This run uses the IHP SG13G2 PDK with a modified .lib file. The gates' delay, capacitance and power values were changed, so the results differ from those of the original IHP SG13G2. The other PDK files (.lef, .gds, wire RC) are unchanged.

### src/rtl/bin_manager_pkg.sv
// Shared types and helpers for the bin load/update responder: FSM states,
// variable-state word field offsets and the global RAM address computation.
package bin_manager_pkg;

  typedef enum logic [2:0] {
    IDLE,
    LD_CLAUSE,
    LD_VAR,
    LD_DRAIN,
    UPD_VAR,
    UPD_DRAIN
  } bm_state_t;

  // Variable-state word layout: 2-bit assigned value over a 16-bit decision level.
  localparam int VAR_VALUE_MSB = 17;
  localparam int VAR_VALUE_LSB = 16;
  localparam int VAR_LEVEL_MSB = 15;
  localparam int VAR_LEVEL_LSB = 0;

  // (bin-1)*per_bin + idx, unsigned and wrapping; callers truncate to the RAM
  // address width, so the 32-bit wrap is identical modulo any narrower width.
  function automatic logic [31:0] bin_addr(input logic [31:0] bin,
                                           input logic [31:0] per_bin,
                                           input logic [31:0] idx);
    return (bin - 32'd1) * per_bin + idx;
  endfunction

endpackage

### src/rtl/bin_manager_copy_pipe.sv
// bin_copy_pipe: issues one read per enabled cycle (index 0..last_idx, then wraps)
// and echoes each read as a write one cycle later. No backpressure; en is the issue strobe.
module bin_copy_pipe #(
  parameter int IDX_W = 5
) (
  input  logic             clk,
  input  logic             rst,
  input  logic             en,
  input  logic             tag,
  input  logic [IDX_W-1:0] last_idx,
  output logic             last,
  output logic             rd_vld,
  output logic             rd_tag,
  output logic [IDX_W-1:0] rd_idx,
  output logic             wr_vld,
  output logic             wr_tag,
  output logic [IDX_W-1:0] wr_idx
);

  logic [IDX_W-1:0] cnt;

  assign last = en && (cnt == last_idx);

  always_ff @(posedge clk) begin
    if (rst) begin
      cnt    <= '0;
      rd_vld <= 1'b0;
      rd_tag <= 1'b0;
      rd_idx <= '0;
      wr_vld <= 1'b0;
      wr_tag <= 1'b0;
      wr_idx <= '0;
    end else begin
      rd_vld <= en;
      rd_tag <= en && tag;
      rd_idx <= en ? cnt : '0;
      if (en) begin
        cnt <= last ? '0 : cnt + IDX_W'(1);
      end
      // Read data returns one cycle after the strobe, so the write trails by one.
      wr_vld <= rd_vld;
      wr_tag <= rd_tag;
      wr_idx <= rd_idx;
    end
  end

endmodule

### src/rtl/bin_manager.sv
// Bin load/update responder: load copies a bin's clauses+vars global->local (done at T0+NC+NV+2),
// update copies vars local->global (done at T0+NV+2); starts while busy are dropped. BIN_MANAGER_BOUNDS_CHECK_EN adds bin range rejection.
module bin_manager
  import bin_manager_pkg::*;
#(
  parameter int NUM_CLAUSES_A_BIN = 8,
  parameter int NUM_VARS_A_BIN    = 18,
  parameter int WIDTH_BIN         = 16,
  parameter int WIDTH_VAR_STATE   = 18,
  parameter int ADDR_WIDTH        = 31
) (
  input  logic                                  clk,
  input  logic                                  rst,
  input  logic                                  start_load_i,
  input  logic                                  start_update_i,
  input  logic [WIDTH_BIN-1:0]                  request_bin_num_i,
  input  logic [WIDTH_BIN-1:0]                  total_bin_num_i,
  output logic                                  done_load_o,
  output logic                                  done_update_o,
  output logic                                  busy_o,
  output logic                                  error_o,
  output logic                                  gm_clause_re_o,
  output logic [ADDR_WIDTH-1:0]                 gm_clause_addr_o,
  input  logic [2*NUM_VARS_A_BIN-1:0]           gm_clause_i,
  output logic                                  gm_var_re_o,
  output logic                                  gm_var_we_o,
  output logic [ADDR_WIDTH-1:0]                 gm_var_addr_o,
  output logic [WIDTH_VAR_STATE-1:0]            gm_var_o,
  input  logic [WIDTH_VAR_STATE-1:0]            gm_var_i,
  output logic                                  lb_clause_we_o,
  output logic [$clog2(NUM_CLAUSES_A_BIN)-1:0]  lb_clause_idx_o,
  output logic [2*NUM_VARS_A_BIN-1:0]           lb_clause_o,
  output logic                                  lb_var_we_o,
  output logic                                  lb_var_re_o,
  output logic [$clog2(NUM_VARS_A_BIN)-1:0]     lb_var_idx_o,
  output logic [WIDTH_VAR_STATE-1:0]            lb_var_o,
  input  logic [WIDTH_VAR_STATE-1:0]            lb_var_i
);

  localparam int CLW = $clog2(NUM_CLAUSES_A_BIN);
  localparam int VW  = $clog2(NUM_VARS_A_BIN);
  localparam int LW  = (VW > CLW) ? VW : CLW;

  bm_state_t            state;
  logic [WIDTH_BIN-1:0] bin_q;
  logic                 done_load_q;
  logic                 done_update_q;
  logic                 busy_q;

  logic          accept_load;
  logic          accept_update;
  logic          bin_bad;
  logic          drain_fire;

  logic          ld_en;
  logic [LW-1:0] ld_last_idx;
  logic          ld_last;
  logic          ld_rd_vld, ld_rd_tag, ld_wr_vld, ld_wr_tag;
  logic [LW-1:0] ld_rd_idx, ld_wr_idx;

  logic          upd_en;
  logic          upd_last;
  logic          upd_rd_vld, upd_wr_vld;
  logic          upd_rd_tag, upd_wr_tag;
  logic [VW-1:0] upd_rd_idx, upd_wr_idx;

  assign accept_load   = (state == IDLE) && start_load_i;
  assign accept_update = (state == IDLE) && start_update_i && !start_load_i;

  assign drain_fire = ((state == LD_DRAIN) && !ld_rd_vld) ||
                      ((state == UPD_DRAIN) && !upd_rd_vld);

`ifdef BIN_MANAGER_BOUNDS_CHECK_EN
  logic bin_bad_q;
  logic error_q;

  assign bin_bad = (request_bin_num_i == '0) || (request_bin_num_i > total_bin_num_i);
  assign error_o = error_q;

  always_ff @(posedge clk) begin
    if (rst) begin
      bin_bad_q <= 1'b0;
      error_q   <= 1'b0;
    end else begin
      error_q <= drain_fire && bin_bad_q;
      if (accept_load || accept_update) begin
        bin_bad_q <= bin_bad;
      end
    end
  end
`else
  logic unused_total;

  assign bin_bad      = 1'b0;
  assign error_o      = 1'b0;
  assign unused_total = ^total_bin_num_i;
`endif

  // A rejected bin skips straight to drain, which with an idle pipe fires
  // done (and error) exactly one cycle after the start.
  always_ff @(posedge clk) begin
    if (rst) begin
      state         <= IDLE;
      bin_q         <= '0;
      done_load_q   <= 1'b0;
      done_update_q <= 1'b0;
      busy_q        <= 1'b0;
    end else begin
      done_load_q   <= 1'b0;
      done_update_q <= 1'b0;
      busy_q        <= (state != IDLE) || accept_load || accept_update;
      case (state)
        IDLE: begin
          if (accept_load) begin
            bin_q <= request_bin_num_i;
            state <= bin_bad ? LD_DRAIN : LD_CLAUSE;
          end else if (accept_update) begin
            bin_q <= request_bin_num_i;
            state <= bin_bad ? UPD_DRAIN : UPD_VAR;
          end
        end
        LD_CLAUSE: if (ld_last) state <= LD_VAR;
        LD_VAR:    if (ld_last) state <= LD_DRAIN;
        LD_DRAIN: begin
          if (!ld_rd_vld) begin
            done_load_q <= 1'b1;
            state       <= IDLE;
          end
        end
        UPD_VAR:   if (upd_last) state <= UPD_DRAIN;
        UPD_DRAIN: begin
          if (!upd_rd_vld) begin
            done_update_q <= 1'b1;
            state         <= IDLE;
          end
        end
        default: state <= IDLE;
      endcase
    end
  end

  assign done_load_o   = done_load_q;
  assign done_update_o = done_update_q;
  assign busy_o        = busy_q;

  // Load direction: one pipe serves both phases; tag=1 marks the variable phase.
  assign ld_en       = (state == LD_CLAUSE) || (state == LD_VAR);
  assign ld_last_idx = (state == LD_VAR) ? LW'(NUM_VARS_A_BIN - 1) : LW'(NUM_CLAUSES_A_BIN - 1);

  bin_copy_pipe #(.IDX_W(LW)) u_ld_pipe (
    .clk      (clk),
    .rst      (rst),
    .en       (ld_en),
    .tag      (state == LD_VAR),
    .last_idx (ld_last_idx),
    .last     (ld_last),
    .rd_vld   (ld_rd_vld),
    .rd_tag   (ld_rd_tag),
    .rd_idx   (ld_rd_idx),
    .wr_vld   (ld_wr_vld),
    .wr_tag   (ld_wr_tag),
    .wr_idx   (ld_wr_idx)
  );

  assign upd_en = (state == UPD_VAR);

  bin_copy_pipe #(.IDX_W(VW)) u_upd_pipe (
    .clk      (clk),
    .rst      (rst),
    .en       (upd_en),
    .tag      (1'b0),
    .last_idx (VW'(NUM_VARS_A_BIN - 1)),
    .last     (upd_last),
    .rd_vld   (upd_rd_vld),
    .rd_tag   (upd_rd_tag),
    .rd_idx   (upd_rd_idx),
    .wr_vld   (upd_wr_vld),
    .wr_tag   (upd_wr_tag),
    .wr_idx   (upd_wr_idx)
  );

  logic unused_upd_tags;
  assign unused_upd_tags = upd_rd_tag ^ upd_wr_tag;

  logic ld_rd_clause, ld_rd_var, ld_wr_clause, ld_wr_var;
  assign ld_rd_clause = ld_rd_vld && !ld_rd_tag;
  assign ld_rd_var    = ld_rd_vld && ld_rd_tag;
  assign ld_wr_clause = ld_wr_vld && !ld_wr_tag;
  assign ld_wr_var    = ld_wr_vld && ld_wr_tag;

  // Global side: clause reads, variable reads (load) or writes (update).
  assign gm_clause_re_o   = ld_rd_clause;
  assign gm_clause_addr_o = ld_rd_clause ?
      ADDR_WIDTH'(bin_addr(32'(bin_q), 32'(NUM_CLAUSES_A_BIN), 32'(ld_rd_idx))) : '0;

  assign gm_var_re_o   = ld_rd_var;
  assign gm_var_we_o   = upd_wr_vld;
  assign gm_var_addr_o = ld_rd_var  ? ADDR_WIDTH'(bin_addr(32'(bin_q), 32'(NUM_VARS_A_BIN), 32'(ld_rd_idx))) :
                         upd_wr_vld ? ADDR_WIDTH'(bin_addr(32'(bin_q), 32'(NUM_VARS_A_BIN), 32'(upd_wr_idx))) :
                         '0;
  assign gm_var_o      = upd_wr_vld ? lb_var_i : '0;

  // Local side: write data is the RAM read data returning this cycle.
  assign lb_clause_we_o  = ld_wr_clause;
  assign lb_clause_idx_o = ld_wr_clause ? ld_wr_idx[CLW-1:0] : '0;
  assign lb_clause_o     = ld_wr_clause ? gm_clause_i : '0;

  assign lb_var_we_o  = ld_wr_var;
  assign lb_var_re_o  = upd_rd_vld;
  assign lb_var_idx_o = ld_wr_var  ? VW'(ld_wr_idx) :
                        upd_rd_vld ? upd_rd_idx :
                        '0;
  assign lb_var_o     = ld_wr_var ? gm_var_i : '0;

endmodule
### config.mk
export PLATFORM = ihp-sg13g2
export DESIGN_NAME = bin_manager
export DESIGN_NICKNAME = d
export VERILOG_FILES = /design/src/rtl/bin_manager_pkg.sv /design/src/rtl/bin_manager_copy_pipe.sv /design/src/rtl/bin_manager.sv
export SDC_FILE = /design/constraint.sdc
export NUM_CORES = 1
export LEC_CHECK = 0
export ABC_AREA = 1
export BUFFER_PORTS_ARGS = -buffer_cell sg13g2_buf_2
export CAP_MARGIN = 20
export CORE_ASPECT_RATIO = 0.6
export CORE_MARGIN = 20
export CORE_UTILIZATION = 36
export CTS_CLUSTER_SIZE = 5
export DETAILED_ROUTE_END_ITERATION = 8
export LIB_FILES = /design/modified/sg13g2_stdcell_typ_1p20V_25C.lib
export PLACE_DENSITY = 0.66
export SKIP_LAST_GASP = 1
export SYNTH_ARGS = -nofsm -noshare
export SYNTH_HDL_FRONTEND = slang
export SYNTH_SLANG_ARGS = --single-unit
### constraint.sdc
create_clock -name clk -period 4.4 [get_ports clk]
set_input_delay 0.66 -clock clk [delete_from_list [all_inputs] [get_ports clk]]
set_output_delay 0.66 -clock clk [all_outputs]
set_load 0.02 [all_outputs]
### ihp-sg13g2_excerpts/config.mk
# From ihp-sg13g2/config.mk (excerpt)
# A value set with ?= is a default, which the design's own settings replace.
export DONT_USE_CELLS += \
sg13g2_lgcp_1 \
sg13g2_sighold \
sg13g2_slgcp_1 \
sg13g2_dfrbp_2
export CORE_MARGIN ?= 17.5
export PLACE_DENSITY ?= 0.65
export MIN_ROUTING_LAYER    ?= Metal2
export MAX_ROUTING_LAYER    ?= Metal5
### ihp-sg13g2_excerpts/tech.lef
# From ihp-sg13g2/lef/sg13g2_tech.lef (excerpt)
LAYER Metal1
  TYPE ROUTING ;
  DIRECTION HORIZONTAL ;
  PITCH 0.42 ;
  WIDTH 0.16 ;
END Metal1
LAYER Metal2
  TYPE ROUTING ;
  DIRECTION VERTICAL ;
  PITCH 0.48 ;
  WIDTH 0.20 ;
END Metal2
LAYER Metal3
  TYPE ROUTING ;
  DIRECTION HORIZONTAL ;
  PITCH 0.42 ;
  WIDTH 0.20 ;
END Metal3
LAYER Metal4
  TYPE ROUTING ;
  DIRECTION VERTICAL ;
  PITCH 0.48 ;
  WIDTH 0.20 ;
END Metal4
LAYER Metal5
  TYPE ROUTING ;
  DIRECTION HORIZONTAL ;
  PITCH 0.42 ;
  WIDTH 0.20 ;
END Metal5
# From ihp-sg13g2/lef/sg13g2_stdcell.lef (excerpt)
SITE CoreSite
  CLASS CORE ;
  SIZE 0.48 BY 3.78 ;
END CoreSite
### ihp-sg13g2_excerpts/setRC.tcl
# From ihp-sg13g2/setRC.tcl (excerpt)
# Resistance in kohm and capacitance in pF, per um of wire. Final timing uses extracted values instead.
set_layer_rc -layer Metal2 -resistance 2.53519E-03 -capacitance 1.69121E-04
set_layer_rc -layer Metal3 -resistance 1.54329E-03 -capacitance 1.82832E-04
set_layer_rc -layer Metal4 -resistance 6.31424E-04 -capacitance 1.66454E-04
set_layer_rc -layer Metal5 -resistance 6.84051E-04 -capacitance 8.57431E-05
set_wire_rc -signal -resistance 2.07259E-03 -capacitance 1.73072E-04
set_wire_rc -clock -resistance 2.48603E-03 -capacitance 1.44812E-04
### ihp-sg13g2_excerpts/modified/cells.lib
/* modified .lib: these are not the original PDK's values */
/* An excerpt, not the whole library; the values are the modified ones that the flow read. Cells:
   for some kinds of gate, the type with the most instances after synthesis of run 1. It also covers
   part of the worst setup path after synthesis of run 1. Delay tables are given for some arcs of
   that path, cut to the rows and columns near its slews and loads. The other tables are samples,
   cut to their first index points. Other cells, attributes and tables are omitted. */
/* /design/modified/sg13g2_stdcell_typ_1p20V_25C.lib (modified) */
library (sg13g2_stdcell_typ_1p20V_25C) {
  delay_model : table_lookup;
  capacitive_load_unit (1,pf);
  leakage_power_unit : "1pW";
  time_unit : "1ns";
  voltage_unit : "1V";
  input_threshold_pct_fall : 50;
  input_threshold_pct_rise : 50;
  nom_voltage : 1.2;
  output_threshold_pct_fall : 50;
  output_threshold_pct_rise : 50;
  slew_lower_threshold_pct_fall : 20;
  slew_lower_threshold_pct_rise : 20;
  slew_upper_threshold_pct_fall : 80;
  slew_upper_threshold_pct_rise : 80;
  power_lut_template (POWER_7x7ds1) {
    variable_1 : input_transition_time;
    variable_2 : total_output_net_capacitance;
  }
  lu_table_template (TIMING_DELAY_7x7ds1) {
    variable_1 : input_net_transition;
    variable_2 : total_output_net_capacitance;
  }
  power_lut_template (passive_POWER_7x1ds1) {
    variable_1 : input_transition_time;
  }
  cell (sg13g2_a21oi_1) {
    area : 9.072;
    cell_leakage_power : 97.3055;
    pin (Y) {
      direction : "output";
      function : "!((A1*A2)+B1)";
      timing () {
        related_pin : "A1";
        timing_sense : negative_unate;
        timing_type : combinational;
        cell_rise (TIMING_DELAY_7x7ds1) {
          index_1 ("0.0186, 0.0966, 0.174");
          index_2 ("0.001, 0.0234");
          values ( \
            "0.0497248, 0.189425", \
            "0.0770067, 0.223832", \
            "0.0919408, 0.252759" \
          );
        }
      }
    }
    pin (A1) {
      direction : "input";
      capacitance : 0.00322489;
      rise_capacitance : 0.00319493;
      fall_capacitance : 0.00325485;
    }
    pin (A2) {
      direction : "input";
      capacitance : 0.00326295;
      rise_capacitance : 0.00331253;
      fall_capacitance : 0.00321338;
    }
    pin (B1) {
      direction : "input";
      capacitance : 0.00307977;
      rise_capacitance : 0.00315522;
      fall_capacitance : 0.00300434;
    }
  }
  cell (sg13g2_and3_1) {
    area : 12.7008;
    cell_leakage_power : 136.396;
    pin (X) {
      direction : "output";
      function : "(A*B*C)";
      timing () {
        related_pin : "A";
        timing_sense : positive_unate;
        timing_type : combinational;
        cell_rise (TIMING_DELAY_7x7ds1) {
          index_1 ("0.0186, 0.0966, 0.174");
          index_2 ("0.001, 0.0234");
          values ( \
            "0.11777, 0.216815", \
            "0.159427, 0.259142", \
            "0.189752, 0.291478" \
          );
        }
      }
    }
    pin (A) {
      direction : "input";
      capacitance : 0.00362608;
      rise_capacitance : 0.0036159;
      fall_capacitance : 0.00363625;
    }
    pin (B) {
      direction : "input";
      capacitance : 0.00359561;
      rise_capacitance : 0.00365584;
      fall_capacitance : 0.00353537;
    }
    pin (C) {
      direction : "input";
      capacitance : 0.00360715;
      rise_capacitance : 0.00368455;
      fall_capacitance : 0.00352974;
    }
  }
  cell (sg13g2_buf_1) {
    area : 7.2576;
    cell_leakage_power : 82.7377;
    pin (X) {
      direction : "output";
      function : "A";
    }
    pin (A) {
      direction : "input";
      capacitance : 0.0026708;
      rise_capacitance : 0.00270542;
      fall_capacitance : 0.00263618;
    }
  }
  cell (sg13g2_buf_8) {
    area : 23.5872;
    pin (X) {
      direction : "output";
      function : "A";
      timing () {
        related_pin : "A";
        timing_sense : positive_unate;
        timing_type : combinational;
        cell_fall (TIMING_DELAY_7x7ds1) {
          index_1 ("0.0186, 0.0966, 0.174");
          index_2 ("0.001, 0.1872");
          values ( \
            "0.0901483, 0.183875", \
            "0.143283, 0.23874", \
            "0.17866, 0.277211" \
          );
        }
      }
    }
    pin (A) {
      direction : "input";
      capacitance : 0.0101076;
      rise_capacitance : 0.0102764;
      fall_capacitance : 0.00993881;
    }
  }
  cell (sg13g2_dfrbpq_1) {
    area : 48.9888;
    cell_leakage_power : 321.625;
    pin (Q) {
      direction : "output";
      function : "IQ";
      timing () {
        related_pin : "CLK";
        timing_sense : non_unate;
        timing_type : rising_edge;
        cell_fall (TIMING_DELAY_7x7ds1) {
          index_1 ("0.0186, 0.0966");
          index_2 ("0.001, 0.0234");
          values ( \
            "0.182056, 0.246759", \
            "0.226435, 0.291287" \
          );
        }
      }
    }
    pin (CLK) {
      direction : "input";
      capacitance : 0.00393295;
      rise_capacitance : 0.00421648;
      fall_capacitance : 0.00360216;
      internal_power () {
        rise_power (passive_POWER_7x1ds1) {
          index_1 ("0.0186, 0.0966");
          values ( \
            "0.0145818, 0.0140719" \
          );
        }
      }
    }
    pin (D) {
      direction : "input";
      capacitance : 0.00201586;
      rise_capacitance : 0.00200153;
      fall_capacitance : 0.0020302;
    }
    pin (RESET_B) {
      direction : "input";
      capacitance : 0.00722306;
      rise_capacitance : 0.00723716;
      fall_capacitance : 0.0072113;
    }
    ff (IQ,IQN) {
      clear : "RESET_B'";
      clocked_on : "CLK";
      next_state : "D";
    }
  }
  cell (sg13g2_inv_1) {
    area : 5.4432;
    cell_leakage_power : 32.1316;
    pin (Y) {
      direction : "output";
      function : "!(A)";
      timing () {
        related_pin : "A";
        timing_sense : negative_unate;
        timing_type : combinational;
        cell_rise (TIMING_DELAY_7x7ds1) {
          index_1 ("0.0186, 0.0966, 0.174");
          index_2 ("0.001, 0.0234");
          values ( \
            "0.0292019, 0.120554", \
            "0.0565634, 0.180878", \
            "0.0702322, 0.228663" \
          );
        }
      }
      internal_power () {
        related_pin : "A";
        rise_power (POWER_7x7ds1) {
          index_1 ("0.0186, 0.0966, 0.174");
          index_2 ("0.001, 0.0234, 0.039");
          values ( \
            "0.00141208, 0.00181585, 0.0018103", \
            "0.00141167, 0.00159109, 0.00166238", \
            "0.0015823, 0.00153929, 0.00158236" \
          );
        }
      }
    }
    pin (A) {
      direction : "input";
      capacitance : 0.00346961;
      rise_capacitance : 0.00353223;
      fall_capacitance : 0.00340701;
    }
  }
  cell (sg13g2_nand2_1) {
    area : 7.2576;
    cell_leakage_power : 45.4975;
    pin (Y) {
      direction : "output";
      function : "!(A*B)";
      timing () {
        related_pin : "A";
        timing_sense : negative_unate;
        timing_type : combinational;
        cell_fall (TIMING_DELAY_7x7ds1) {
          index_1 ("0.0186, 0.0966");
          index_2 ("0.001, 0.0234, 0.039");
          values ( \
            "0.0503493, 0.207317, 0.313765", \
            "0.0883951, 0.27655, 0.384396" \
          );
        }
      }
    }
    pin (A) {
      direction : "input";
      capacitance : 0.00320338;
      rise_capacitance : 0.00324968;
      fall_capacitance : 0.00315708;
    }
    pin (B) {
      direction : "input";
      capacitance : 0.00330571;
      rise_capacitance : 0.00343659;
      fall_capacitance : 0.00317482;
    }
  }
  cell (sg13g2_nor2_1) {
    area : 7.2576;
    cell_leakage_power : 69.6557;
    pin (Y) {
      direction : "output";
      function : "!(A+B)";
      internal_power () {
        related_pin : "B";
        rise_power (POWER_7x7ds1) {
          index_1 ("0.0186, 0.0966");
          index_2 ("0.001, 0.0234, 0.039");
          values ( \
            "0.00221144, 0.00262507, 0.00262755", \
            "0.00212886, 0.0023743, 0.00240947" \
          );
        }
      }
    }
    pin (A) {
      direction : "input";
      capacitance : 0.003588;
      rise_capacitance : 0.00355437;
      fall_capacitance : 0.00362163;
    }
    pin (B) {
      direction : "input";
      capacitance : 0.00344449;
      rise_capacitance : 0.00353147;
      fall_capacitance : 0.0033575;
    }
  }
  cell (sg13g2_nor2_2) {
    area : 10.8864;
    pin (Y) {
      direction : "output";
      function : "!(A+B)";
      timing () {
        related_pin : "B";
        timing_sense : negative_unate;
        timing_type : combinational;
        cell_rise (TIMING_DELAY_7x7ds1) {
          index_1 ("0.0186, 0.0966");
          index_2 ("0.001, 0.0234");
          values ( \
            "0.0301291, 0.0963377", \
            "0.0500374, 0.129245" \
          );
        }
      }
    }
    pin (A) {
      direction : "input";
      capacitance : 0.00684792;
      rise_capacitance : 0.00679397;
      fall_capacitance : 0.00690187;
    }
    pin (B) {
      direction : "input";
      capacitance : 0.0066131;
      rise_capacitance : 0.00678632;
      fall_capacitance : 0.00643986;
    }
  }
  cell (sg13g2_o21ai_1) {
    area : 9.072;
    cell_leakage_power : 73.4512;
    pin (Y) {
      direction : "output";
      function : "!((A1+A2)*B1)";
      timing () {
        related_pin : "A1";
        timing_sense : negative_unate;
        timing_type : combinational;
        cell_rise (TIMING_DELAY_7x7ds1) {
          index_1 ("0.0186, 0.0966");
          index_2 ("0.001, 0.0234");
          values ( \
            "0.0728572, 0.243753", \
            "0.10393, 0.279075" \
          );
        }
      }
    }
    pin (A1) {
      direction : "input";
      capacitance : 0.00451788;
      rise_capacitance : 0.004642;
      fall_capacitance : 0.00439375;
    }
    pin (A2) {
      direction : "input";
      capacitance : 0.0044764;
      rise_capacitance : 0.0047269;
      fall_capacitance : 0.0042259;
    }
    pin (B1) {
      direction : "input";
      capacitance : 0.0043009;
      rise_capacitance : 0.00442149;
      fall_capacitance : 0.00418032;
    }
  }
  cell (sg13g2_or2_1) {
    area : 9.072;
    cell_leakage_power : 78.1286;
    pin (X) {
      direction : "output";
      function : "(A+B)";
      timing () {
        related_pin : "A";
        timing_sense : positive_unate;
        timing_type : combinational;
        cell_rise (TIMING_DELAY_7x7ds1) {
          index_1 ("0.0186, 0.0966");
          index_2 ("0.001, 0.0234");
          values ( \
            "0.0546757, 0.118671", \
            "0.0907245, 0.155227" \
          );
        }
      }
    }
    pin (A) {
      direction : "input";
      capacitance : 0.00367844;
      rise_capacitance : 0.00366436;
      fall_capacitance : 0.0036925;
    }
    pin (B) {
      direction : "input";
      capacitance : 0.00342271;
      rise_capacitance : 0.00349995;
      fall_capacitance : 0.00334545;
    }
  }
  cell (sg13g2_tiehi) {
    area : 7.2576;
    cell_leakage_power : 31.3557;
    pin (L_HI) {
      direction : "output";
      function : "1";
    }
  }
  cell (sg13g2_xnor2_1) {
    area : 14.5152;
    cell_leakage_power : 146.075;
    pin (Y) {
      direction : "output";
      function : "!(A^B)";
      timing () {
        related_pin : "B";
        timing_sense : non_unate;
        timing_type : combinational;
        cell_rise (TIMING_DELAY_7x7ds1) {
          index_1 ("0.0186, 0.0966, 0.174");
          index_2 ("0.001, 0.0234");
          values ( \
            "0.051854, 0.198231", \
            "0.082983, 0.237845", \
            "0.102506, 0.275547" \
          );
        }
      }
    }
    pin (A) {
      direction : "input";
      capacitance : 0.00668993;
      rise_capacitance : 0.00672943;
      fall_capacitance : 0.00665043;
    }
    pin (B) {
      direction : "input";
      capacitance : 0.00605509;
      rise_capacitance : 0.00608044;
      fall_capacitance : 0.00602974;
    }
  }
}
The following results are with the modified .lib, not the original.
Use of the excerpt's cells after synthesis of run 1
Cells by type: nor2_1 (count 236, area of all instances 1712.8 µm²); inv_1 (count 155, area of all instances 843.7 µm²); dfrbpq_1 (count 58, area of all instances 2841.4 µm²); buf_1 (count 39, area of all instances 283.0 µm²); a21oi_1 (count 34, area of all instances 308.4 µm²); xnor2_1 (count 29, area of all instances 420.9 µm²); nand2_1 (count 22, area of all instances 159.7 µm²); nor2_2 (count 19, area of all instances 206.8 µm²); o21ai_1 (count 9, area of all instances 81.6 µm²); buf_8 (count 1, area of all instances 23.6 µm²); and3_1 (count 1, area of all instances 12.7 µm²); or2_1 (count 1, area of all instances 9.1 µm²); tiehi (count 1, area of all instances 7.3 µm²); other types (18) (count 271, area of all instances 2623.1 µm²); all cells (count 876, area of all instances 9534.1 µm²).

Worst setup path after synthesis of run 1, arc by arc
Ideal clock, no wire load.

Path type: register to output. Launch clock arrival: 0.0000 ns.

Arcs: dfrbpq_1 (arc CLK->Q, edges rise->fall, input slew 0.0000 ns, load capacitance 0.0099 pF, arc delay 0.1973 ns); buf_8 (arc A->X, edges fall->fall, input slew 0.0473 ns, load capacitance 0.0416 pF, arc delay 0.1303 ns); nor3_2 (arc A->Y, edges fall->rise, input slew 0.0456 ns, load capacitance 0.0159 pF, arc delay 0.1411 ns); nand2_2 (arc A->Y, edges rise->fall, input slew 0.1345 ns, load capacitance 0.0190 pF, arc delay 0.1782 ns); nor4_2 (arc D->Y, edges fall->rise, input slew 0.1421 ns, load capacitance 0.0228 pF, arc delay 0.2254 ns); nand2_2 (arc A->Y, edges rise->fall, input slew 0.2492 ns, load capacitance 0.0131 pF, arc delay 0.1866 ns); nor3_2 (arc C->Y, edges fall->rise, input slew 0.1445 ns, load capacitance 0.0200 pF, arc delay 0.1661 ns); inv_2 (arc A->Y, edges rise->fall, input slew 0.1675 ns, load capacitance 0.0064 pF, arc delay 0.0776 ns); nor3_2 (arc C->Y, edges fall->rise, input slew 0.0559 ns, load capacitance 0.0136 pF, arc delay 0.1115 ns); nor2b_2 (arc B_N->Y, edges rise->rise, input slew 0.1204 ns, load capacitance 0.0200 pF, arc delay 0.1753 ns); nor2b_1 (arc B_N->Y, edges rise->rise, input slew 0.1009 ns, load capacitance 0.0071 pF, arc delay 0.1380 ns); nor2b_1 (arc A->Y, edges rise->fall, input slew 0.0822 ns, load capacitance 0.0064 pF, arc delay 0.0550 ns); (+4 left out); xnor2_1 (arc B->Y, edges fall->rise, input slew 0.0386 ns, load capacitance 0.0106 pF, arc delay 0.1234 ns); inv_1 (arc A->Y, edges rise->fall, input slew 0.1328 ns, load capacitance 0.0062 pF, arc delay 0.0931 ns); nor2b_1 (arc B_N->Y, edges fall->fall, input slew 0.0654 ns, load capacitance 0.0064 pF, arc delay 0.0895 ns); nor2_2 (arc B->Y, edges fall->rise, input slew 0.0378 ns, load capacitance 0.0137 pF, arc delay 0.0744 ns); nand2_1 (arc A->Y, edges rise->fall, input slew 0.0741 ns, load capacitance 0.0128 pF, arc delay 0.1714 ns); nor3_2 (arc C->Y, edges fall->rise, input slew 0.1503 ns, load capacitance 0.0134 pF, arc delay 0.1358 ns); nand2_2 (arc A->Y, edges rise->fall, input slew 0.1313 ns, load capacitance 0.0164 pF, arc delay 0.1643 ns); nor3_1 (arc C->Y, edges fall->rise, input slew 0.1296 ns, load capacitance 0.0035 pF, arc delay 0.1075 ns); nor2_1 (arc B->Y, edges rise->fall, input slew 0.1053 ns, load capacitance 0.0068 pF, arc delay 0.0630 ns); nor3_2 (arc B->Y, edges fall->rise, input slew 0.0431 ns, load capacitance 0.0068 pF, arc delay 0.0955 ns); nor2_2 (arc B->Y, edges rise->fall, input slew 0.0861 ns, load capacitance 0.0034 pF, arc delay 0.0398 ns); inv_1 (arc A->Y, edges fall->rise, input slew 0.0249 ns, load capacitance 0.0200 pF, arc delay 0.1111 ns).

Data arrival time: 3.3764 ns. Data required time: 3.7400 ns. Setup slack: 0.3636 ns.

The following results are with the modified .lib, not the original.
==> impl_summary.md, run 1 <==
Floorplan
Measured along the y axis, the die boundary spans 166 um. The number of well taps is 0. The overall die area is 0.0415 mm^2.

The starting density of the core is 37.6%. In this run the count of I/O pins placed on the die edge is 260. The horizontal die dimension is 250 um. The region available for standard cell placement spans 0.0254 mm^2. The floorplan has 32 rows.

Power and ir drop
Power comes to 3.73 mW. Dividing total power by cell area gives a power density of 258 mW/mm^2. The leakage power total is 455 nW. Of the total power, combinational logic draws 45.4%.

The share of power burned in the clock network is 26.1%. The switching power summed over all nets is 1.26 mW. The switching power share of the total is 33.7%. The largest vdd supply drop is 7.74 mV. The internal power component is 2.47 mW.

The sequential group share of total power is 28.5%.

Clock tree
Clock-pin slew was measured on the worst setup and hold paths at 0.05 ns. TritonCTS built the clock tree. The clock tree synthesis step divided the H-tree into 4 levels. The buffer levels on the longest clock path is 2. The root cell of the clock tree is buf_8.

The clock net in this run drives a total of 58 sinks. The insertion delay to the later sink of the worst-skew pair is 0.48 ns. Clock tree synthesis inserted a total of 17 buffers.

Finish
The final net count is 1402. The area taken by flip-flops and latches is 0.00285 mm^2. Summing all multi-input logic gate instances after layout gives 0.00590 mm^2.

The number of inserted filler cells in the final layout is 1527. Cells with a size suffix above 1 make up 34.4% of the layout. The growth of design area from synthesis to finish is 51.5%. The count of cells in the finished layout, fillers not included, comes to 1298.

The count of antenna diodes in the layout is 0.

Synth
After synthesis the netlist holds a flip-flop and latch count of 58. In this run, distinct cell masters in the synthesized netlist total 31. The cell area after synthesis is 0.00953 mm^2. The synthesis warning total is 1.

Dividing the synthesized area by the synthesized cell count gives 10.9 um^2. The post-synthesis cell count is 876. The sequential share of the synthesized area is 29.8%.

Timing
The final max-slew violation count is 0. The worst setup margin is -0.271 ns. The final worst-path cycle share is 106%. The relative max-transition margin is 83.4%. Setup violations remaining at the end of the flow were counted as 6. The upper clock frequency limit is 214 MHz. Setup repair after global routing could not meet its margin everywhere. The number of max-fanout violations in the final report came to 1. At the pin with the least slew margin, the transition time is 0.417 ns. The final critical-path required period is 4.67 ns. The worst setup skew after layout is 0.00677 ns.

The hold violation count in the final report is 0.

Global routing
The wire length of the first global-routing pass is 41100 um. The number of global-route vias before repair is 6365. Entering global routing, the biggest net connects 17 pins. The overall overflow remaining after global route is 0.

The number of antenna violations at the first check in global routing was 0. The total track usage is 8.51%.

Setup path
Data arrives at the worst endpoint at 4.01 ns. STA classifies the critical path endpoint as an output pin. The critical path is of the flip-flop to output pin type. The startpoint of the lowest-slack register-to-register path is state[0]. Along the worst path, the maximum fanout reaches 5. The slowest library cell on the worst path is dfrbpq_2.

The most critical setup path has its startpoint at bin_q[0]. At the worst endpoint, the required time is 3.74 ns. In this design, the stage delay of the slowest critical-path cell is 0.24 ns. The cell that appears most often on the critical path is nor3_2. STA classifies the critical path startpoint as a flip-flop.

Flow run
Max-cap violations in this run came to 0.

Drt
Using the TritonRoute via totals, the vias-per-cell ratio works out to 4.91. The total number of vias is 6379. In this run the remaining antenna-violating nets after routing total 0. Wires add up to 28000 um.

Before antenna repair, the detailed router went through 5 iterations. The routed length per placed instance is 21.5 um. The number of DRC violations after detailed routing is 0.

The detailed router's first-iteration violation count is 200.

Outcome
The checks that failed: max-fanout violations, negative setup slack. The flow ran to the end, but the final reports show violations.

Placed design
The global placer's final weighted congestion is 0.514. In this run the tool buffered the top-level ports with 242 buffer cells. The number of cells after detailed placement is 1183.

The HPWL after detailed placement is 22700 um.

Min path
The path category of the worst min-delay check is flip-flop to flip-flop. The worst hold path startpoint is u_ld_pipe.rd_vld.
cells in the mapped netlist:
master    instances  area [um^2]
nor2_1          236         1710
inv_1           155          844
nor2b_1         113         1030
nor3_1           93          844
dfrbpq_1         58         2840
buf_1            39          283
a21oi_1          34          308
xnor2_1          29          421
nand2_1          22          160
nor2_2           19          207
a22oi_1          15          163
o21ai_1           9         81.6
inv_2             8         58.1
nor3_2            8          131
nand2_2           6         65.3
nor4_1            5         54.4
xor2_1            5         72.6
nand3_1           4         36.3
nor2b_2           4         50.8
a221oi_1          2         29.0
nand2b_1          2         18.1
a21o_1            1         12.7
a21oi_2           1         14.5
and2_1            1         9.07
and3_1            1         12.7
buf_8             1         23.6
inv_4             1         10.9
nor4_2            1         21.8
or2_1             1         9.07
tiehi             1         7.26
tielo             1         7.26
power by group through the flow:
stage | Sequential [mW] | Clock [mW] | Combinational (mW)
global route | 1.07 | 1.01 | 1.85
finish | 1.06 | 0.972 | 1.70
floorplan | 1.06 | 0 | 0.954
detailed placement | 1.07 | 0 | 1.24
CTS | 1.06 | 0.985 | 1.45
global placement | 1.07 | 0 | 1.22
per-stage QoR:
step | utilization [%] | hold slack [ns] | TNS [ns] | worst slack, ns | area, um^2
floorplan | - | 0.283 | 0 | 0.364 | 9950
global placement | 48.0 | 0.300 | 0 | 0.172 | 12200
detailed placement | 48.0 | 0.301 | 0 | 0.00616 | 12200
CTS | 53.9 | 0.313 | -1.12 | -0.270 | 13700
global route | 56.9 | 0.316 | -7.16 | -0.589 | 14400
finish | 56.9 | 0.309 | -1.01 | -0.271 | 14400
cell type report:
| cell class | instances | share of cell area [%] |
|---|---|---|
| clock buffer | 23 | 5.79 |
| inverter | 164 | 6.61 |
| multi-input combinational | 612 | 40.8 |
| sequential | 58 | 19.7 |
| tie | 59 | 2.97 |
| timing repair buffer | 382 | 24.1 |
cell usage in the layout (no fill, tap or decap), types with 16 or more instances in the layout:
master,count
buf_8,17
nand2_2,18
buf_2,243
dfrbpq_1,54
xnor2_1,29
buf_1,123
nor2b_1,95
a21oi_1,31
inv_1,140
tiehi,58
nor2_2,60
buf_16,16
nor2b_2,22
inv_2,19
nor3_2,30
nor2_1,195
nor3_1,71
what timing repair did:
action / in CTS / in global routing
setup endpoints to repair: 22 / 25
hold buffers: 0 / 0
pin swaps: 31 / 48
resized for setup: 51 / 102
setup buffers: 62 / 61
path summary, 6_finish.rpt:
kind / endpoint / slack [ns] / cells after the start
max reg2reg: state[2] / 2.43 / 11
min reg2reg: done_load_o / 0.31 / 1
min: done_load_o / 0.31 / 1
max: gm_var_addr_o[19] / -0.27 / 26
state kept, by name (all words and copies together), names as in the netlist, 3 cells and up:
| signal | flops |
|---|---|
| bin_q | 16 |
| u_ld_pipe.cnt | 5 |
| u_ld_pipe.rd_idx | 5 |
| u_ld_pipe.wr_idx | 5 |
| u_upd_pipe.cnt | 5 |
| u_upd_pipe.rd_idx | 5 |
| u_upd_pipe.wr_idx | 5 |
| state | 3 |
per-layer routing:
layer | wire length, um | track usage [%]
Metal5 | 0 | 0
Metal4 | 636 | 0
Metal3 | 13200 | 15.1
Metal2 | 14100 | 19.3
worst max-delay path: cells and delay by family, from the launching register on:
kind            cells  cell delay [ns]
compound gates      1             0.05
xor+xnor            1             0.24
buf+inv             6             0.77
flops               1             0.24
simple gates       18             2.23
kinds of logic after synthesis:
family                 share of synthesized area, %
AO/OA/AOI/OAI                                  6.39
XOR/XNOR                                       5.18
buffers and inverters                          12.8
flip-flops                                     29.8
other                                         0.152
AND/OR/NAND/NOR                                45.7
(Power assumes the default switching activity.)
==> run 2, diff against run 1 <==
Settings changed: CORE_MARGIN 20 to 30, MAX_ROUTING_LAYER from default to Metal4.
The following results are with the modified .lib, not the original.
==> impl_summary.md, run 2 (same netlist as run 1, synthesis figures left out) <==
Outcome
Status: finished, violations left (unchanged). Failing checks: max-fanout violations, negative setup slack (unchanged).

Floorplan
The number of well taps was 0 (unchanged). The top-level I/O count is 260 (unchanged). The overall die area is 0.0503 mm^2 (was 0.0415 mm^2).

The starting density of the core is 36.4% (was 37.6%). The die height is 186 um (was 166 um). The horizontal die dimension is 270 um (was 250 um).

The site row count came to 33 (was 32). The area inside the core boundary is 0.0262 mm^2 (was 0.0254 mm^2).

Finish
The growth of design area from synthesis to finish is 48.8% (was 51.5%). Commonest cells after routing, fill and taps aside: buf_2, nor2_1, inv_1 (unchanged). The number of inserted filler cells in the final layout is 1598 (was 1527). The footprint of the multi-input gates is 0.00580 mm^2 (was 0.00590 mm^2). The flip-flop count of the largest register after layout is 16 (unchanged).

The area taken by flip-flops and latches is 0.00284 mm^2 (was 0.00285 mm^2). The register name with the most flops is bin_q (unchanged). The count of antenna diodes in the layout was 0 (unchanged). The most common library cell in the layout ignoring fill and taps is buf_2 (unchanged). The share of final-layout standard cells stronger than drive strength 1 is 32.2% (was 34.4%). The final design utilization is 54.2% (was 56.9%). The final net count came to 1407 (was 1402).

Drt
The total number of vias is 6444 (was 6379). The overall routed net length is 30400 um (was 28000 um). The mean number of vias per cell is 4.95 (was 4.91). The number of nets with antenna violations after routing is 0 (unchanged).

The detailed router's first-iteration violation count was 256 (was 200). The routed length per placed instance is 23.3 um (was 21.5 um). The number of DRC violations after detailed routing was 0 (unchanged).

The number of detailed-route iterations in the first pass is 4 (was 5).

Timing
The worst slack on hold paths came to 0.324 ns (was 0.309 ns). Unrepaired setup endpoints after global routing: true (unchanged). The relative max-transition margin is 82.5% (was 83.4%).

The number of setup violations in the final report is 7 (was 6). The hold violation count in the final report is 0 (unchanged). The worst setup margin is -0.178 ns (was -0.271 ns). The final worst-path cycle share is 104% (was 106%). The worst setup skew after layout is 0.00807 ns (was 0.00677 ns). The final critical-path required period is 4.58 ns (was 4.67 ns). The number of max-fanout violations in the final report is 1 (unchanged). The upper clock frequency limit was 218 MHz (was 214 MHz). The measured slew at the worst slew-check pin is 0.439 ns (was 0.417 ns). The final max-slew violation count was 0 (unchanged).

Placed design
The sum of net half-perimeters after detailed placement is 25200 um (was 22700 um). The global placer's final weighted congestion is 0.773 (was 0.514). The port buffer count is 242 (unchanged).

Setup path
The start point of the critical path is bin_q[1] (was bin_q[0]). The largest fanout on the critical path came to 4 (was 5). The critical path required time is 3.74 ns (about the same). The startpoint of the lowest-slack register-to-register path was state[0] (unchanged).

The worst endpoint data arrival time is 3.92 ns (was 4.01 ns). The sort of element at the end of the critical path is an output pin (unchanged). The largest stage delay on the critical path came to 0.26 ns (was 0.24 ns).

The category of the worst setup path launch point was a flip-flop (unchanged). The start-to-end type of the worst setup path is flip-flop to output pin (unchanged). The slowest library cell on the worst path is dfrbpq_1 (was dfrbpq_2).

Power and ir drop
The leakage power total was 486 nW (was 455 nW). The largest vdd supply drop came to 15.6 mV (was 7.74 mV). The switching power share of the total is 33.2% (was 33.7%). The total power per unit cell area is 262 mW/mm^2 (was 258 mW/mm^2). The sequential group share of total power is 28.5% (about the same). The switching power summed over all nets is 1.24 mW (was 1.26 mW).

The internal power component came to 2.49 mW (was 2.47 mW). The share of power burned in combinational logic is 45.2% (was 45.4%). The share of power burned in the clock network came to 26.2% (was 26.1%).

Flow run
The reported max-cap violation count is 0 (unchanged).

Clock tree
The insertion delay to the later sink of the worst-skew pair was 0.48 ns (about the same). The number of H-tree levels came to 4 (unchanged). The clock tree from TritonCTS is done (unchanged).

The clock-pin slew reported for the worst setup and hold paths after clock tree synthesis came to 0.05 ns (about the same). The clock sink count is 58 (unchanged). The root cell of the clock tree is buf_8 (unchanged). The buffer levels on the longest clock path is 2 (unchanged).

The number of buffers created by CTS came to 17 (unchanged). The cts-stage hold buffer count was 0 (unchanged).

Min path
The path category of the worst min-delay check was flip-flop to flip-flop (unchanged). The worst hold path startpoint is u_ld_pipe.rd_vld (unchanged).

Global routing
The largest net degree at the start of global routing is 17 (unchanged). The number of global-route vias before repair is 6571 (was 6365). The total track usage was 10.7% (was 8.51%).

The wire length of the first global-routing pass is 44200 um (was 41100 um). The number of antenna violations at the first check in global routing came to 0 (unchanged). The overall overflow remaining after global route is 0 (unchanged).
run 2: cell types whose count changed in the layout (fill, tap and decap cells not counted), moves of 4 or more:
cell / previous run / this run
buf_1: 123 / 135
buf_8: 17 / 6
nor3_1: 71 / 81
nor3_2: 30 / 20
nor2b_1: 95 / 102
nor2b_2: 22 / 15
buf_2: 243 / 247
run 2: worst paths after layout:
check	end	slack, ns	cells after the start
hold / removal	done_load_o	0.32	1
setup reg to reg	state[2]	2.42	11
setup / recovery	gm_var_addr_o[20]	-0.18	29
hold reg to reg	done_load_o	0.32	1
run 2: layout make-up:
class	instances	share of cell area (%)
multi-input combinational	612	40.9
tie	59	3.02
sequential	58	20.0
inverter	164	6.65
timing repair buffer	387	23.5
clock buffer	23	5.89
run 2: routing by layer:
metal / routed length (um) / track usage (%)
Metal4: 509 / 0
Metal2: 16100 / 18.5
Metal5: 0 / -
Metal3: 13800 / 13.1
run 2: metrics by stage:
stage,power (mW),area [um^2],setup slack [ns],cells,TNS (ns)
floorplan,2.02,9950,0.364,933,0
global placement,2.30,12200,0.202,1183,0
detailed placement,2.31,12200,0.0843,1183,0
CTS,3.61,13900,-0.250,1291,-1.35
global route,3.91,14200,-0.535,1303,-5.98
finish,3.72,14200,-0.178,1303,-0.799
run 2: power groups by stage:
stage | clock [mW] | sequential [mW] | combinational (mW)
2_1_floorplan | 0 | 1.06 | 0.954
3_3_place_gp | 0 | 1.07 | 1.22
3_5_place_dp | 0 | 1.07 | 1.24
4_1_cts | 0.991 | 1.06 | 1.55
5_1_grt | 1.01 | 1.07 | 1.84
6_report | 0.977 | 1.06 | 1.68
run 2: timing repair:
action / CTS / global route
setup buffers: 88 / 19
gates resized for setup: 63 / 45
setup endpoints to repair: 21 / 35
pin swaps: 39 / 32
run 2: critical path, delay by kind of cell (launching register included):
family	cells	cell delay, ns
AND/OR/NAND/NOR	20	2.08
buffers and inverters	6	0.73
XOR/XNOR	2	0.30
flip-flops	1	0.26
AO/OA/AOI/OAI	1	0.09
